### config.mk
export PLATFORM = asap7
export DESIGN_NAME = ahb_master_ctrl_flat
export DESIGN_NICKNAME = d
export VERILOG_FILES = /design/src/rtl/ahb_master_ctrl_if.sv /design/src/rtl/ahb_master_ctrl.sv /design/src/flat_wrapper.sv
export SDC_FILE = /design/constraint.sdc
export NUM_CORES = 1
export LEC_CHECK = 0
export ABC_AREA = 1
export BUFFER_PORTS_ARGS = -buffer_cell BUFx2_ASAP7_75t_R
export CORE_MARGIN = 2.5
export CORE_UTILIZATION = 55
export CORNER = WC
export CTS_CLUSTER_DIAMETER = 40
export DETAILED_ROUTE_END_ITERATION = 8
export PLACE_DENSITY = 0.79
export SLEW_MARGIN = 30
export SYNTH_ARGS = -nofsm -noshare
export SYNTH_HDL_FRONTEND = slang
export SYNTH_SLANG_ARGS = --single-unit
export TNS_END_PERCENT = 50
### constraint.sdc
# times in ps, capacitances in fF
create_clock -name hclk -period 566 [get_ports hclk]
set_input_delay 56.6 -clock hclk [delete_from_list [all_inputs] [get_ports hclk]]
set_output_delay 56.6 -clock hclk [all_outputs]
set_load 5 [all_outputs]
### src/rtl/ahb_master_ctrl_if.sv
// Command/response and AHB bus bundle for ahb_master_ctrl.
// Combinational only: no latency and no storage.
// Backpressure is carried by cmd_ready on the command side and by hready on the bus side.
interface ahb_master_ctrl_if;
    logic       cmd_valid;
    logic       cmd_ready;
    logic       cmd_write;
    logic [2:0] cmd_addr;
    logic [2:0] cmd_size;
    logic [7:0] cmd_wdata;

    logic       rsp_valid;
    logic       rsp_write;
    logic [7:0] rsp_rdata;
    logic       rsp_err;
    logic       halted;
    logic       err_clear;

    logic       hsel_x;
    logic [1:0] htrans;
    logic [2:0] haddr;
    logic       hwrite;
    logic [2:0] hsize;
    logic [7:0] hwdata;
    logic       hready;
    logic       hresp;
    logic [7:0] hrdata;

    modport master (
        input  cmd_valid, cmd_write, cmd_addr, cmd_size, cmd_wdata, err_clear,
        input  hready, hresp, hrdata,
        output cmd_ready, rsp_valid, rsp_write, rsp_rdata, rsp_err, halted,
        output hsel_x, htrans, haddr, hwrite, hsize, hwdata
    );

    modport slave (
        output cmd_valid, cmd_write, cmd_addr, cmd_size, cmd_wdata, err_clear,
        output hready, hresp, hrdata,
        input  cmd_ready, rsp_valid, rsp_write, rsp_rdata, rsp_err, halted,
        input  hsel_x, htrans, haddr, hwrite, hsize, hwdata
    );
endinterface

### src/rtl/ahb_master_ctrl.sv
// Pipelined single-transfer AHB manager fed by a command FIFO; optional hready watchdog under AHB_MASTER_TIMEOUT_EN.
// Latency: push to rsp_valid is 3 cycles minimum, one transfer per cycle sustained with zero wait states.
// Backpressure: cmd_ready drops when the FIFO is full; bus phases stall on hready=0; issue stops in HALT.
module ahb_master_ctrl #(
    parameter int FIFO_DEPTH     = 4,
    parameter int TIMEOUT_CYCLES = 64
) (
    input logic              hclk,
    input logic              hreset,
    ahb_master_ctrl_if.master bus
);
    localparam int PW = $clog2(FIFO_DEPTH);
    localparam logic [PW:0] PTR_ONE = 1;

    typedef struct packed {
        logic       write;
        logic [2:0] addr;
        logic [2:0] size;
        logic [7:0] wdata;
    } cmd_t;

    typedef enum logic [1:0] {
        ST_IDLE = 2'd0,
        ST_BUSY = 2'd1,
        ST_HALT = 2'd2
    } state_t;

    state_t state, state_nxt;

    cmd_t        fifo_mem [FIFO_DEPTH];
    cmd_t        cmd_in;
    cmd_t        head;
    logic [PW:0] wr_ptr, rd_ptr;
    logic        fifo_empty, fifo_full;
    logic        push, pop;

    // address-phase registers
    logic       ap_nonseq, hsel_r, hwrite_r;
    logic [2:0] haddr_r, hsize_r;
    logic [7:0] ap_wdata;

    // data-phase registers
    logic       dp_vld, dp_write;
    logic [7:0] hwdata_r;

    logic       rsp_valid_r, rsp_write_r, rsp_err_r;
    logic [7:0] rsp_rdata_r;

    logic completion, busy_nxt, halted_c, timeout;

    assign cmd_in     = {bus.cmd_write, bus.cmd_addr, bus.cmd_size, bus.cmd_wdata};
    assign fifo_empty = (wr_ptr == rd_ptr);
    assign fifo_full  = (wr_ptr[PW] != rd_ptr[PW]) && (wr_ptr[PW-1:0] == rd_ptr[PW-1:0]);
    assign head       = fifo_mem[rd_ptr[PW-1:0]];
    assign push       = bus.cmd_valid && !fifo_full;
    assign completion = dp_vld && bus.hready;

    always_ff @(posedge hclk) begin
        if (push) begin
            fifo_mem[wr_ptr[PW-1:0]] <= cmd_in;
        end
    end

    always_ff @(posedge hclk or posedge hreset) begin
        if (hreset) begin
            wr_ptr <= '0;
            rd_ptr <= '0;
        end else begin
            if (push) wr_ptr <= wr_ptr + PTR_ONE;
            if (pop)  rd_ptr <= rd_ptr + PTR_ONE;
        end
    end

`ifdef AHB_MASTER_TIMEOUT_EN
    localparam int TW = $clog2(TIMEOUT_CYCLES + 1);
    logic [TW-1:0] to_cnt;

    always_ff @(posedge hclk or posedge hreset) begin
        if (hreset) begin
            to_cnt <= '0;
        end else if (!dp_vld || bus.hready || timeout) begin
            to_cnt <= '0;
        end else begin
            to_cnt <= to_cnt + 1'b1;
        end
    end

    // fires on the TIMEOUT_CYCLES-th consecutive stalled data-phase cycle
    assign timeout = dp_vld && !bus.hready && (to_cnt == TW'(TIMEOUT_CYCLES - 1));
`else
    assign timeout = 1'b0;
`endif

    always_ff @(posedge hclk or posedge hreset) begin
        if (hreset) begin
            ap_nonseq <= 1'b0;
            hsel_r    <= 1'b0;
            haddr_r   <= '0;
            hwrite_r  <= 1'b0;
            hsize_r   <= '0;
            ap_wdata  <= '0;
        end else if (timeout) begin
            ap_nonseq <= 1'b0;
            hsel_r    <= 1'b0;
        end else if (bus.hready) begin
            if (pop) begin
                ap_nonseq <= 1'b1;
                hsel_r    <= 1'b1;
                haddr_r   <= head.addr;
                hwrite_r  <= head.write;
                hsize_r   <= head.size;
                ap_wdata  <= head.wdata;
            end else begin
                ap_nonseq <= 1'b0;
                hsel_r    <= 1'b0;
            end
        end
    end

    always_ff @(posedge hclk or posedge hreset) begin
        if (hreset) begin
            dp_vld   <= 1'b0;
            dp_write <= 1'b0;
            hwdata_r <= '0;
        end else if (timeout) begin
            dp_vld   <= 1'b0;
            dp_write <= 1'b0;
            hwdata_r <= '0;
        end else if (bus.hready) begin
            dp_vld   <= ap_nonseq;
            dp_write <= ap_nonseq && hwrite_r;
            hwdata_r <= (ap_nonseq && hwrite_r) ? ap_wdata : 8'h00;
        end
    end

    always_ff @(posedge hclk or posedge hreset) begin
        if (hreset) begin
            rsp_valid_r <= 1'b0;
            rsp_write_r <= 1'b0;
            rsp_err_r   <= 1'b0;
            rsp_rdata_r <= '0;
        end else begin
            rsp_valid_r <= completion || timeout;
            rsp_write_r <= (completion || timeout) && dp_write;
            rsp_err_r   <= timeout || (completion && bus.hresp);
            rsp_rdata_r <= (completion && !dp_write) ? bus.hrdata : 8'h00;
        end
    end

    // something is still on the bus after this edge
    assign busy_nxt = bus.hready ? (pop || ap_nonseq) : (ap_nonseq || dp_vld);

    always_ff @(posedge hclk or posedge hreset) begin
        if (hreset) state <= ST_IDLE;
        else        state <= state_nxt;
    end

    always_comb begin
        state_nxt = state;
        case (state)
            ST_IDLE: if (pop) state_nxt = ST_BUSY;
            ST_BUSY: begin
                if (timeout || (completion && bus.hresp)) state_nxt = ST_HALT;
                else if (!busy_nxt)                        state_nxt = ST_IDLE;
            end
            ST_HALT: if (bus.err_clear && !dp_vld && !ap_nonseq) state_nxt = ST_IDLE;
            default: state_nxt = ST_IDLE;
        endcase
    end

    always_comb begin
        halted_c = (state == ST_HALT);
        pop      = bus.hready && !fifo_empty && (state != ST_HALT);
    end

    assign bus.cmd_ready = !fifo_full;
    assign bus.halted    = halted_c;
    assign bus.rsp_valid = rsp_valid_r;
    assign bus.rsp_write = rsp_write_r;
    assign bus.rsp_err   = rsp_err_r;
    assign bus.rsp_rdata = rsp_rdata_r;
    assign bus.hsel_x    = hsel_r;
    assign bus.htrans    = {ap_nonseq, 1'b0};
    assign bus.haddr     = haddr_r;
    assign bus.hwrite    = hwrite_r;
    assign bus.hsize     = hsize_r;
    assign bus.hwdata    = hwdata_r;
endmodule
### src/flat_wrapper.sv
// flat-port wrapper written by rule: the top's interface ports become plain ports
module ahb_master_ctrl_flat 
#(
    parameter int FIFO_DEPTH     = 4,
    parameter int TIMEOUT_CYCLES = 64
)
  (hclk, hreset, bus_cmd_valid, bus_cmd_write, bus_cmd_addr, bus_cmd_size, bus_cmd_wdata, bus_err_clear, bus_hready, bus_hresp, bus_hrdata, bus_cmd_ready, bus_rsp_valid, bus_rsp_write, bus_rsp_rdata, bus_rsp_err, bus_halted, bus_hsel_x, bus_htrans, bus_haddr, bus_hwrite, bus_hsize, bus_hwdata);
  ahb_master_ctrl_if bus_i ();
  input logic hclk;
  input logic hreset;
  input wire logic [$bits(bus_i.cmd_valid)-1:0] bus_cmd_valid;
  input wire logic [$bits(bus_i.cmd_write)-1:0] bus_cmd_write;
  input wire logic [$bits(bus_i.cmd_addr)-1:0] bus_cmd_addr;
  input wire logic [$bits(bus_i.cmd_size)-1:0] bus_cmd_size;
  input wire logic [$bits(bus_i.cmd_wdata)-1:0] bus_cmd_wdata;
  input wire logic [$bits(bus_i.err_clear)-1:0] bus_err_clear;
  input wire logic [$bits(bus_i.hready)-1:0] bus_hready;
  input wire logic [$bits(bus_i.hresp)-1:0] bus_hresp;
  input wire logic [$bits(bus_i.hrdata)-1:0] bus_hrdata;
  output wire logic [$bits(bus_i.cmd_ready)-1:0] bus_cmd_ready;
  output wire logic [$bits(bus_i.rsp_valid)-1:0] bus_rsp_valid;
  output wire logic [$bits(bus_i.rsp_write)-1:0] bus_rsp_write;
  output wire logic [$bits(bus_i.rsp_rdata)-1:0] bus_rsp_rdata;
  output wire logic [$bits(bus_i.rsp_err)-1:0] bus_rsp_err;
  output wire logic [$bits(bus_i.halted)-1:0] bus_halted;
  output wire logic [$bits(bus_i.hsel_x)-1:0] bus_hsel_x;
  output wire logic [$bits(bus_i.htrans)-1:0] bus_htrans;
  output wire logic [$bits(bus_i.haddr)-1:0] bus_haddr;
  output wire logic [$bits(bus_i.hwrite)-1:0] bus_hwrite;
  output wire logic [$bits(bus_i.hsize)-1:0] bus_hsize;
  output wire logic [$bits(bus_i.hwdata)-1:0] bus_hwdata;
  assign bus_i.cmd_valid = bus_cmd_valid;
  assign bus_i.cmd_write = bus_cmd_write;
  assign bus_i.cmd_addr = bus_cmd_addr;
  assign bus_i.cmd_size = bus_cmd_size;
  assign bus_i.cmd_wdata = bus_cmd_wdata;
  assign bus_i.err_clear = bus_err_clear;
  assign bus_i.hready = bus_hready;
  assign bus_i.hresp = bus_hresp;
  assign bus_i.hrdata = bus_hrdata;
  assign bus_cmd_ready = bus_i.cmd_ready;
  assign bus_rsp_valid = bus_i.rsp_valid;
  assign bus_rsp_write = bus_i.rsp_write;
  assign bus_rsp_rdata = bus_i.rsp_rdata;
  assign bus_rsp_err = bus_i.rsp_err;
  assign bus_halted = bus_i.halted;
  assign bus_hsel_x = bus_i.hsel_x;
  assign bus_htrans = bus_i.htrans;
  assign bus_haddr = bus_i.haddr;
  assign bus_hwrite = bus_i.hwrite;
  assign bus_hsize = bus_i.hsize;
  assign bus_hwdata = bus_i.hwdata;
  ahb_master_ctrl #(.FIFO_DEPTH(FIFO_DEPTH), .TIMEOUT_CYCLES(TIMEOUT_CYCLES)) u_core (.hclk(hclk), .hreset(hreset), .bus(bus_i));
endmodule
==> impl_results.md, run 1 <==
- Final HPWL DP: 1040 um
- Hold/Removal Path Class: primary input to asynchronous set/reset pin
- Routed Antenna Nets: 0
- Maximum clock insertion buffer count: 2
- CTS sink count: between 100 and 150
- Fillers: approximately 660
- XOR/XNOR Fraction of Synth Area: 2.16%
- Comb power frac: 51.9%
- Final hold vios: 0
- Worst skew pair latency: 96 ps
- Via/cell ratio: 6.41
- Skew final: 7.03 ps
- Worst path required time: 639 ps
- Worst R2R Start: u_core.rd_ptr[0]
- Total global routing overflow: 0
- FP Rows: 42
- Routed vias: 4966
- Clk pwr share: 10.6%
- Tot Pwr: slightly below 0.9 mW
- Largest family of logic cells by synthesized area: compound AO/OA/AOI/OAI gates
- Synth top cells by count: INVx1, OAI21x1, NAND2x1
- Dpl ws: 90.7 ps
- Yosys cell types: 24
- Die Wd: 16.7 um
- Initial core utilization: between 50 and 60%
- Crit-path max FO: 20
- Worst vdd ir: 0.00350 V
- Share of flip-flops with an asynchronous set or reset: between 40% and 50%
- Final Cycle Share: between 80% and 90%
- Fraction of layout cells with a size suffix above 1: between 20% and 30%
- Setup tns final: 0 ps
- Diode count: 0
- Final max-slew violation count: 0
- # resized after CTS: 0
- Slew @ Worst Pin: about 190 ps
- Syn-to-layout area delta: 16.0%
- Wirelength per Cell: about 1.8 um
- Startpoint types: register
- Status: completed
- GRT Total Usage: 6.27%
- Fin Hold WS: approximately 15 ps
- First-pass GRT wire length: ~2300 um
- Gpl congestion: roughly 0.56
- Worst EP arrival: about 560 ps
- Vias in the first global route: around 4700
- Synth Register Bits: 105
- CTS tree: done
- Clock root cell: BUFx4
- Post-synth top flop: DFFHQNx1
- YS warnings: 1
- Drt pass-1 iters: 4
- Max Clk Rate: 2.06 GHz
- Avg Synthesized Cell Area: between 0.1 and 0.15 sq um
- H-tree depth: 3
- Final WS setup: 80.2 ps
- Power Dens Cells: approximately 10000 nW/um^2
- Synth area leader: DFFHQNx1
- Register area: roughly 35 sq um
- Kind of critical path: register to register
- Cts bufs inserted: 9
- I/O pin total: 60
- Synth area leaders: DFFHQNx1, DFFASRHQNx1, OAI21x1
- Clock transition at path regs: around 43 ps
- Share of the synthesized area in the top cell type: between 20% and 30%
- Period minus WS final: 486 ps
- WL final: 1410 um
- Post-route DRC: 0
- Most frequent cell after synthesis: INVx1
- Sw Pwr: between 0.3 and 0.4 mW
- Multi-input gate area: around 33 sq um
- Initial drt markers: approximately 190
- Port bufs: 58
- RSZ-0062 raised after global routing: no
- Compound-Gate Fraction of Synth Area: between 20% and 30%
- Rel. slew slack: 40.6%
- Mapped Cells: between 500 and 600
- Sw Share: roughly 43%
- Sequential Power Share: approximately 38%
- Leakage power: 810 nW
- Setup violation total in the final timing report: 0
- Crit end category: register
- Max Cap Violations: 0
- Reg2Reg Depth: 8
- NumNets Final: a little over 700
- Worst setup path startpoint: u_core.rd_ptr[0]
- Die area: approximately 280 sq um
- Largest net degree at the start of global routing: 36
- Adder-Cell Fraction of Synth Area: 0%
- CORE AREA: roughly 130 sq um
- P_int: 0.499 mW
- Post-synthesis sequential area ratio: a little under half
- Post-Syn Area: around 76 sq um
- Area share of and/or/nand/nor cells after synthesis: between 10% and 20%
- Die Y: 16.7 um
## critical path, stage by stage, from the launching register on
cell and delay, ps:
DFFASRHQNx1 110, BUFx2 72, XNOR2x2 69, NAND2x1 20, OAI21x1 22, NOR2x1 22, BUFx3 85, NAND3x1 31
NAND2x1 24
## cell usage in the layout, fill, tap and decap left out, types with 3 or more instances in the layout
| cell type | count |
|---|---|
| BUFx4 | 10 |
| NOR2x1 | 9 |
| BUFx2 | 106 |
| AND3x1 | 12 |
| BUFx3 | 3 |
| TIEHIx1 | 45 |
| AO21x1 | 35 |
| OAI21x1 | 79 |
| AOI21x1 | 17 |
| OR3x1 | 17 |
| NAND3x1 | 30 |
| XOR2x2 | 6 |
| INVx1 | 106 |
| AO22x1 | 23 |
| BUFx6f | 3 |
| DFFHQNx1 | 60 |
| DFFASRHQNx1 | 45 |
| NAND2x1 | 67 |
## metal layers
metal	track usage, %	part of all wire (%)	vias up	routed length [um]
M1	-	-	1971	-
M2	14.5	40	2708	567
M3	12.1	47	253	659
M4	1.97	10	34	147
M5	1.97	2.8	0	40
M6	0	0	0	0
M7	0	0	-	0
## metrics by stage
stage          instances  util [%]  area (sq um)
3_3_place_gp         723      62.8          83.0
4_1_cts              765      65.5          86.6
5_1_grt              775      66.3          87.7
3_5_place_dp         723      62.8          83.0
6_report             775      66.3          87.7
2_1_floorplan        598         -          77.6
## final cells by class
class / count / share of cell area (%)
sequential: 105 / 39.4
multi-input combinational: 303 / 38.1
timing repair buffer: 112 / 9.98
inverter: 109 / 5.50
tap: 84 / 2.79
tie: 46 / 2.29
clock buffer: 14 / 1.76
clock inverter: 2 / 0.200
## cells by family (layout without fill, tap and decap cells)
logic type	count (synthesis)	count (layout)
AO/OA/AOI/OAI	155	155
XOR/XNOR	10	10
buffers and inverters	144	237
flip-flops	105	105
other	2	46
AND/OR/NAND/NOR	138	138
## registers in the layout, indices dropped and copies added, names as in the netlist, 2 cells and up
signal                count
u_core.bus.hwdata         8
u_core.rd_ptr             3
u_core.state              2
u_core.fifo_mem          60
u_core.bus.hsize          3
u_core.wr_ptr             3
u_core.bus.rsp_rdata      8
u_core.bus.haddr          3
u_core.ap_wdata           8
## worst paths after layout
kind	to	slack [ps]
hold reg to reg	u_core.ap_wdata[0]	81
max in group asynchronous	u_core.bus.haddr[0]	420
setup / recovery	u_core.fifo_mem[0][5]	80
min in group hclk	u_core.bus.rsp_write	16
hold / removal	u_core.bus.hwdata[2]	15
setup reg to reg	u_core.fifo_mem[0][5]	80
## timing repair
action,CTS,global route
setup buffers,0,0
hold buffers,26,8
hold endpoints to repair,33,41
## power groups by stage
stage               Combinational [mW]  Clock [mW]  Sequential (mW)
CTS                              0.449      0.0941            0.330
floorplan                        0.395           0            0.328
finish                           0.456      0.0932            0.330
global placement                 0.439           0            0.336
global route                     0.482       0.100            0.334
detailed placement               0.446           0            0.337
Note: power is estimated with default switching activity, not from simulation.
==> inputs of run 2 (changes only) <==
--- a/config.mk
+++ b/config.mk
@@ -8,11 +8,11 @@
 export ABC_AREA = 1
 export BUFFER_PORTS_ARGS = -buffer_cell BUFx2_ASAP7_75t_R
 export CORE_MARGIN = 2.5
-export CORE_UTILIZATION = 55
+export CORE_UTILIZATION = 45
 export CORNER = WC
 export CTS_CLUSTER_DIAMETER = 40
 export DETAILED_ROUTE_END_ITERATION = 8
-export PLACE_DENSITY = 0.79
+export PLACE_DENSITY = 0.67
 export SLEW_MARGIN = 30
 export SYNTH_ARGS = -nofsm -noshare
 export SYNTH_HDL_FRONTEND = slang
==> constraint.sdc (replaced) <==
# times in ps, capacitances in fF
create_clock -name hclk -period 460 [get_ports hclk]
set_input_delay 46 -clock hclk [delete_from_list [all_inputs] [get_ports hclk]]
set_output_delay 46 -clock hclk [all_outputs]
set_load 5 [all_outputs]
==> run 2 against run 1 <==
Compared with the run above: critical path depth unchanged; critical endpoint is now u_core.fifo_mem[2][9]; routed wire length grew 5.7%; sequential cell count is the same; clock skew up 0.88 ps; sequential share of layout area decreased by 0.61 points.
==> impl_results.md, run 2 (same netlist as run 1, synthesis figures left out) <==
- CTS tree: done
- Worst R2R Start: u_core.rd_ptr[0]
- Placed cells: 740
- Initial core utilization: 46.2%
- R2r setup slk: roughly 20 ps
- Max Cap Violations: 0
- Startpoint types: register
- CORE AREA: between 150 and 200 sq um
- Crit-path max FO: 30
- Worst skew pair latency: roughly 100 ps
- Worst setup path startpoint: u_core.rd_ptr[0]
- Post-CTS setup buffers: 0
- Max FFs per register: 60
- Post-route DRC: 0
- Routed Antenna Nets: 0
- Setup violation total in the final timing report: 0
- Fin Hold WS: roughly 5.7 ps
- Drt pass-1 iters: 3
- Final max-slew violation count: 0
- I/O pin total: 60
- RSZ-0062 raised after global routing: no
- Die Y: around 18 um
- Gpl congestion: 0.536
- Status: completed
- Via/cell ratio: 6.37
- Die area: between 300 and 400 sq um
- Leakage power: 834 nW
- CTS sink count: between 100 and 150
- Maximum clock insertion buffer count: 2
- FP Rows: 47
- Syn-to-layout area delta: 17.8%
- Total global routing overflow: 0
- First-pass GRT wire length: approximately 2400 um
- H-tree depth: 3
- Worst vdd ir: roughly 0.0035 V
- Port bufs: 58
- Wirelength per Cell: between 1.5 and 2 um
- Hold/Removal Path Class: primary input to asynchronous set/reset pin
- Tot Pwr: 1.10 mW
- Most common cell after layout, fill and taps aside: INVx1
- Worst EP arrival: ~520 ps
- Routed vias: approximately 5100
- Vias in the first global route: roughly 4800
- GRT Total Usage: under 10%
- Final HPWL DP: approximately 1100 um
- Clock root cell: BUFx4
- Period minus WS final: 440 ps
- Final hold vios: 0
- Max Clk Rate: 2.27 GHz
- Final non-filler cell total: approximately 790
- Core Util, Final: between 50% and 60%
- Worst R2R End: u_core.fifo_mem[2][9]
- Worst path required time: between 500 and 600 ps
- Largest net degree at the start of global routing: 32
- Skew final: approximately 7.9 ps
- Power Dens Cells: between 10000 and 15000 nW/um^2
- Cts bufs inserted: 9
- Setup tns final: 0 ps
- NumNets Final: roughly 720
- Fraction of layout cells with a size suffix above 1: roughly 21%
- Initial drt markers: roughly 110
- Die Wd: between 15 and 20 um
- Slew @ Worst Pin: between 200 and 250 ps
- Rel. slew slack: between 30% and 40%
- WL final: ~1500 um
- Final Cycle Share: a little over nine tenths
- Crit end category: register
- Clock transition at path regs: roughly 45 ps
- Diode count: 0
- Reg2Reg Depth: 8
- Most frequent cells in the layout: INVx1, BUFx2, OAI21x1, NAND2x1, DFFHQNx1
- Kind of critical path: register to register
## run 2: worst max-delay path by stage
stage | endpoint | cells past startpoint
after floorplan | u_core.fifo_mem[0][0] | 7
after global placement | u_core.bus.hsize[0] | 6
after detailed placement | u_core.fifo_mem[2][9] | 8
after CTS | u_core.fifo_mem[2][9] | 8
after global routing | u_core.fifo_mem[2][9] | 8
final | u_core.fifo_mem[2][9] | 8
## run 2: what timing repair did
action | 4_1_cts | 5_1_grt
resized for setup | 0 | 0
hold buffers | 34 | 1
hold endpoints to repair | 86 | 6
## run 2: metal layers
metal  track usage (%)  wire [um]  up-vias
M2                13.6        643     2813
M1                   -          -     1987
M6                   0          0        0
M3                11.0        697      218
M5                1.68         39        0
M4                1.64        115       35
M7                   0          0        -
## run 2: where the power goes
| part | total (mW) | internal, mW | switching [mW] |
|---|---|---|---|
| sequential | 0.403 | 0.355 | 0.0481 |
| combinational | 0.571 | 0.216 | 0.354 |
| clock | 0.123 | 0.0572 | 0.0663 |
| total | 1.10 | 0.627 | 0.469 |
## run 2: area by class of cell
cell class                      count  area [sq um]
Clock inverter                      2         0.117
Timing Repair Buffer              120          9.70
Fill cell                         843          74.7
Clock buffer                       14          1.76
Inverter                          109          4.81
Sequential cell                   105          34.6
Multi-Input combinational cell    303          33.4
Tie cell                           46          2.01
Tap cell                           94          2.74
## run 2: stage by stage
step	cell area (sq um)	worst slack, ps
after floorplan	77.6	45.5
after CTS	88.7	23.8
after global routing	89.1	4.18
after global placement	84.3	41.2
after detailed placement	84.4	31.5
final	89.1	19.8
## run 2: worst max-delay path: stages, from the launching register on
cell	delay (ps)
DFFASRHQNx1	111
BUFx6f	51
XNOR2x2	60
NAND2x1	18
OAI21x1	21
NOR2x1	22
BUFx6f	68
NAND3x1	29
NAND2x1	25
==> inputs of run 3 (changes only) <==
--- a/config.mk
+++ b/config.mk
@@ -6,13 +6,13 @@
 export NUM_CORES = 1
 export LEC_CHECK = 0
 export ABC_AREA = 1
-export BUFFER_PORTS_ARGS = -buffer_cell BUFx2_ASAP7_75t_R
 export CORE_MARGIN = 2.5
 export CORE_UTILIZATION = 45
 export CORNER = WC
 export CTS_CLUSTER_DIAMETER = 40
 export DETAILED_ROUTE_END_ITERATION = 8
-export PLACE_DENSITY = 0.67
+export DONT_BUFFER_PORTS = 1
+export PLACE_DENSITY = 0.64
 export SLEW_MARGIN = 30
 export SYNTH_ARGS = -nofsm -noshare
 export SYNTH_HDL_FRONTEND = slang
==> run 3 against run 2 <==
Compared with the run above: sequential share of layout area rose by 0.80 points; core utilization shrank 1.1 points; sequential cell count unchanged; power down 2.3%; via count shrank 3.3%; critical path depth down 2; critical path type unchanged; critical endpoint is now u_core.fifo_mem[1][9].
==> impl_results.md, run 3 (same netlist as run 1, synthesis figures left out) <==
- Post-CTS setup buffers: 0
- Worst path required time: roughly 540 ps
- Initial drt markers: 38
- Maximum clock insertion buffer count: 2
- Max Cap Violations: 0
- Most common cell after layout, fill and taps aside: INVx1
- Die area: between 300 and 400 sq um
- Diode count: 0
- Gpl congestion: 0.531
- Slew @ Worst Pin: slightly below 200 ps
- Sw Share: around 43%
- Total global routing overflow: 0
- Die Y: roughly 18 um
- Clk pwr share: 11.1%
- Fraction of layout cells with a size suffix above 1: between 10% and 20%
- First-pass GRT wire length: about 2300 um
- Kind of critical path: register to register
- Clock root cell: BUFx4
- Sequential Power Share: a little under two fifths
- Crit end category: register
- GRT Total Usage: around 5.6%
- Drt pass-1 iters: 3
- Sw Pwr: approximately 0.47 mW
- Comb power frac: roughly 51%
- P_int: a little over 0.6 mW
- Placed cells: slightly below 700
- Routed vias: a little under 5000
- Final instance area: 87.3 sq um
- FP Rows: 47
- I/O pin total: 60
- CTS tree: done
- Final max-slew violation count: 0
- Crit-path max FO: 33
- Placed inst area: 79.7 sq um
- DRT M2 WL: 620 um
- Post-route DRC: 0
- Final Cycle Share: 96.4%
- Power Dens Cells: ~12000 nW/um^2
- Routed Antenna Nets: 0
- Status: completed
- Critical path cell sequence: BUFx5 -> INVx2 -> NOR2x1 -> INVx1 -> OR3x1 -> NAND2x1
- H-tree depth: 3
- WL final: between 1000 and 1500 um
- Clock transition at path regs: around 46 ps
- Initial core utilization: between 40% and 50%
- Wirelength per Cell: approximately 1.9 um
- Leakage power: roughly 790 nW
- Final WS setup: between 15 and 20 ps
- Core Util, Final: 53.3%
- Dpl ws: -12.4 ps
- Fin Hold WS: a little under 6 ps
- Via/cell ratio: approximately 6.3
- Max FFs per register: 60
- WL M3: ~680 um
- Fillers: about 900
- Vias in the first global route: between 4000 and 5000
- Largest net degree at the start of global routing: 34
- Hold/Removal Path Class: primary input to register
- Final non-filler cell total: 775
- Syn-to-layout area delta: 15.4%
- Rel. slew slack: between 30 and 40%
- Final hold vios: 0
- Worst skew pair latency: roughly 100 ps
- Worst vdd ir: approximately 0.0031 V
- Wire length on M4: ~120 um
- Skew final: ~7.3 ps
- Period minus WS final: about 440 ps
- Startpoint types: register
- NumNets Final: 705
- CP peak stage delay: about 110 ps
- Worst EP arrival: just over 500 ps
- Port bufs: 0
- Most frequent cells in the layout: INVx1, BUFx2, OAI21x1, NAND2x1, DFFHQNx1
- Cts bufs inserted: 9
- RSZ-0062 raised after global routing: no
- Setup violation total in the final timing report: 0
- Final HPWL DP: about 1000 um
- CORE AREA: ~160 sq um
- Die Wd: around 18 um
- Slowest CP cell: DFFASRHQNx1
- Max Clk Rate: roughly 2.3 GHz
- CTS sink count: around 110
[run 3: final timing paths]
check | start | endpoint | slack [ps] | cells after the start
setup / recovery | u_core.wr_ptr[1] | u_core.fifo_mem[1][9] | 16 | 6
hold / removal | bus_cmd_valid | u_core.wr_ptr[2] | 6 | 4
setup reg to reg | u_core.wr_ptr[1] | u_core.fifo_mem[1][9] | 16 | 6
hold reg to reg | u_core.bus.haddr[1] | u_core.bus.haddr[1] | 81 | 1
max in group asynchronous | hreset | u_core.wr_ptr[1] | 392 | 4
min in group asynchronous | hreset | u_core.dp_write | 19 | 4
[run 3: metal layers]
layer	share of wire (%)	vias up	global-route usage, %
M1	-	1951	-
M2	42	2700	13.2
M3	47	196	10.8
M4	8.4	38	2.10
M5	2.3	0	1.34
M6	0	0	0
M7	0	-	0
[run 3: through the flow]
| stage | TNS (ps) | total power, mW |
|---|---|---|
| floorplan | 0 | 0.889 |
| global placement | 0 | 0.944 |
| detailed placement | -138 | 0.952 |
| CTS | 0 | 1.08 |
| global route | 0 | 1.12 |
| finish | 0 | 1.07 |
[run 3: final cells by class]
cell class                      count  area [sq um]  area share [%]
Timing Repair Buffer              102          7.99            9.15
Multi-Input combinational cell    303          33.4            38.2
Tap cell                           94          2.74            3.14
Sequential cell                   105          34.6            39.6
Inverter                          109          4.81            5.51
Tie cell                           46          2.01            2.30
Clock inverter                      5         0.365           0.418
Clock buffer                       11          1.43            1.64
[run 3: timing repair]
item	in CTS	in global routing
endpoints found under the setup margin	27	15
endpoints found under the hold margin	103	0
resized for setup	2	1
pin swaps	0	0
hold buffers	79	0
[run 3: critical path: cells and delay by family, from the launching register on]
family / cells / cell delay (ps)
flip-flops: 1 / 113
AND/OR/NAND/NOR: 3 / 107
buffers and inverters: 3 / 195
[run 3: power by group through the flow]
stage / sequential (mW) / clock (mW) / combinational [mW]
2_1_floorplan: 0.403 / 0 / 0.486
4_1_cts: 0.404 / 0.122 / 0.553
3_5_place_dp: 0.413 / 0 / 0.539
5_1_grt: 0.409 / 0.129 / 0.580
6_report: 0.403 / 0.119 / 0.549
3_3_place_gp: 0.412 / 0 / 0.532
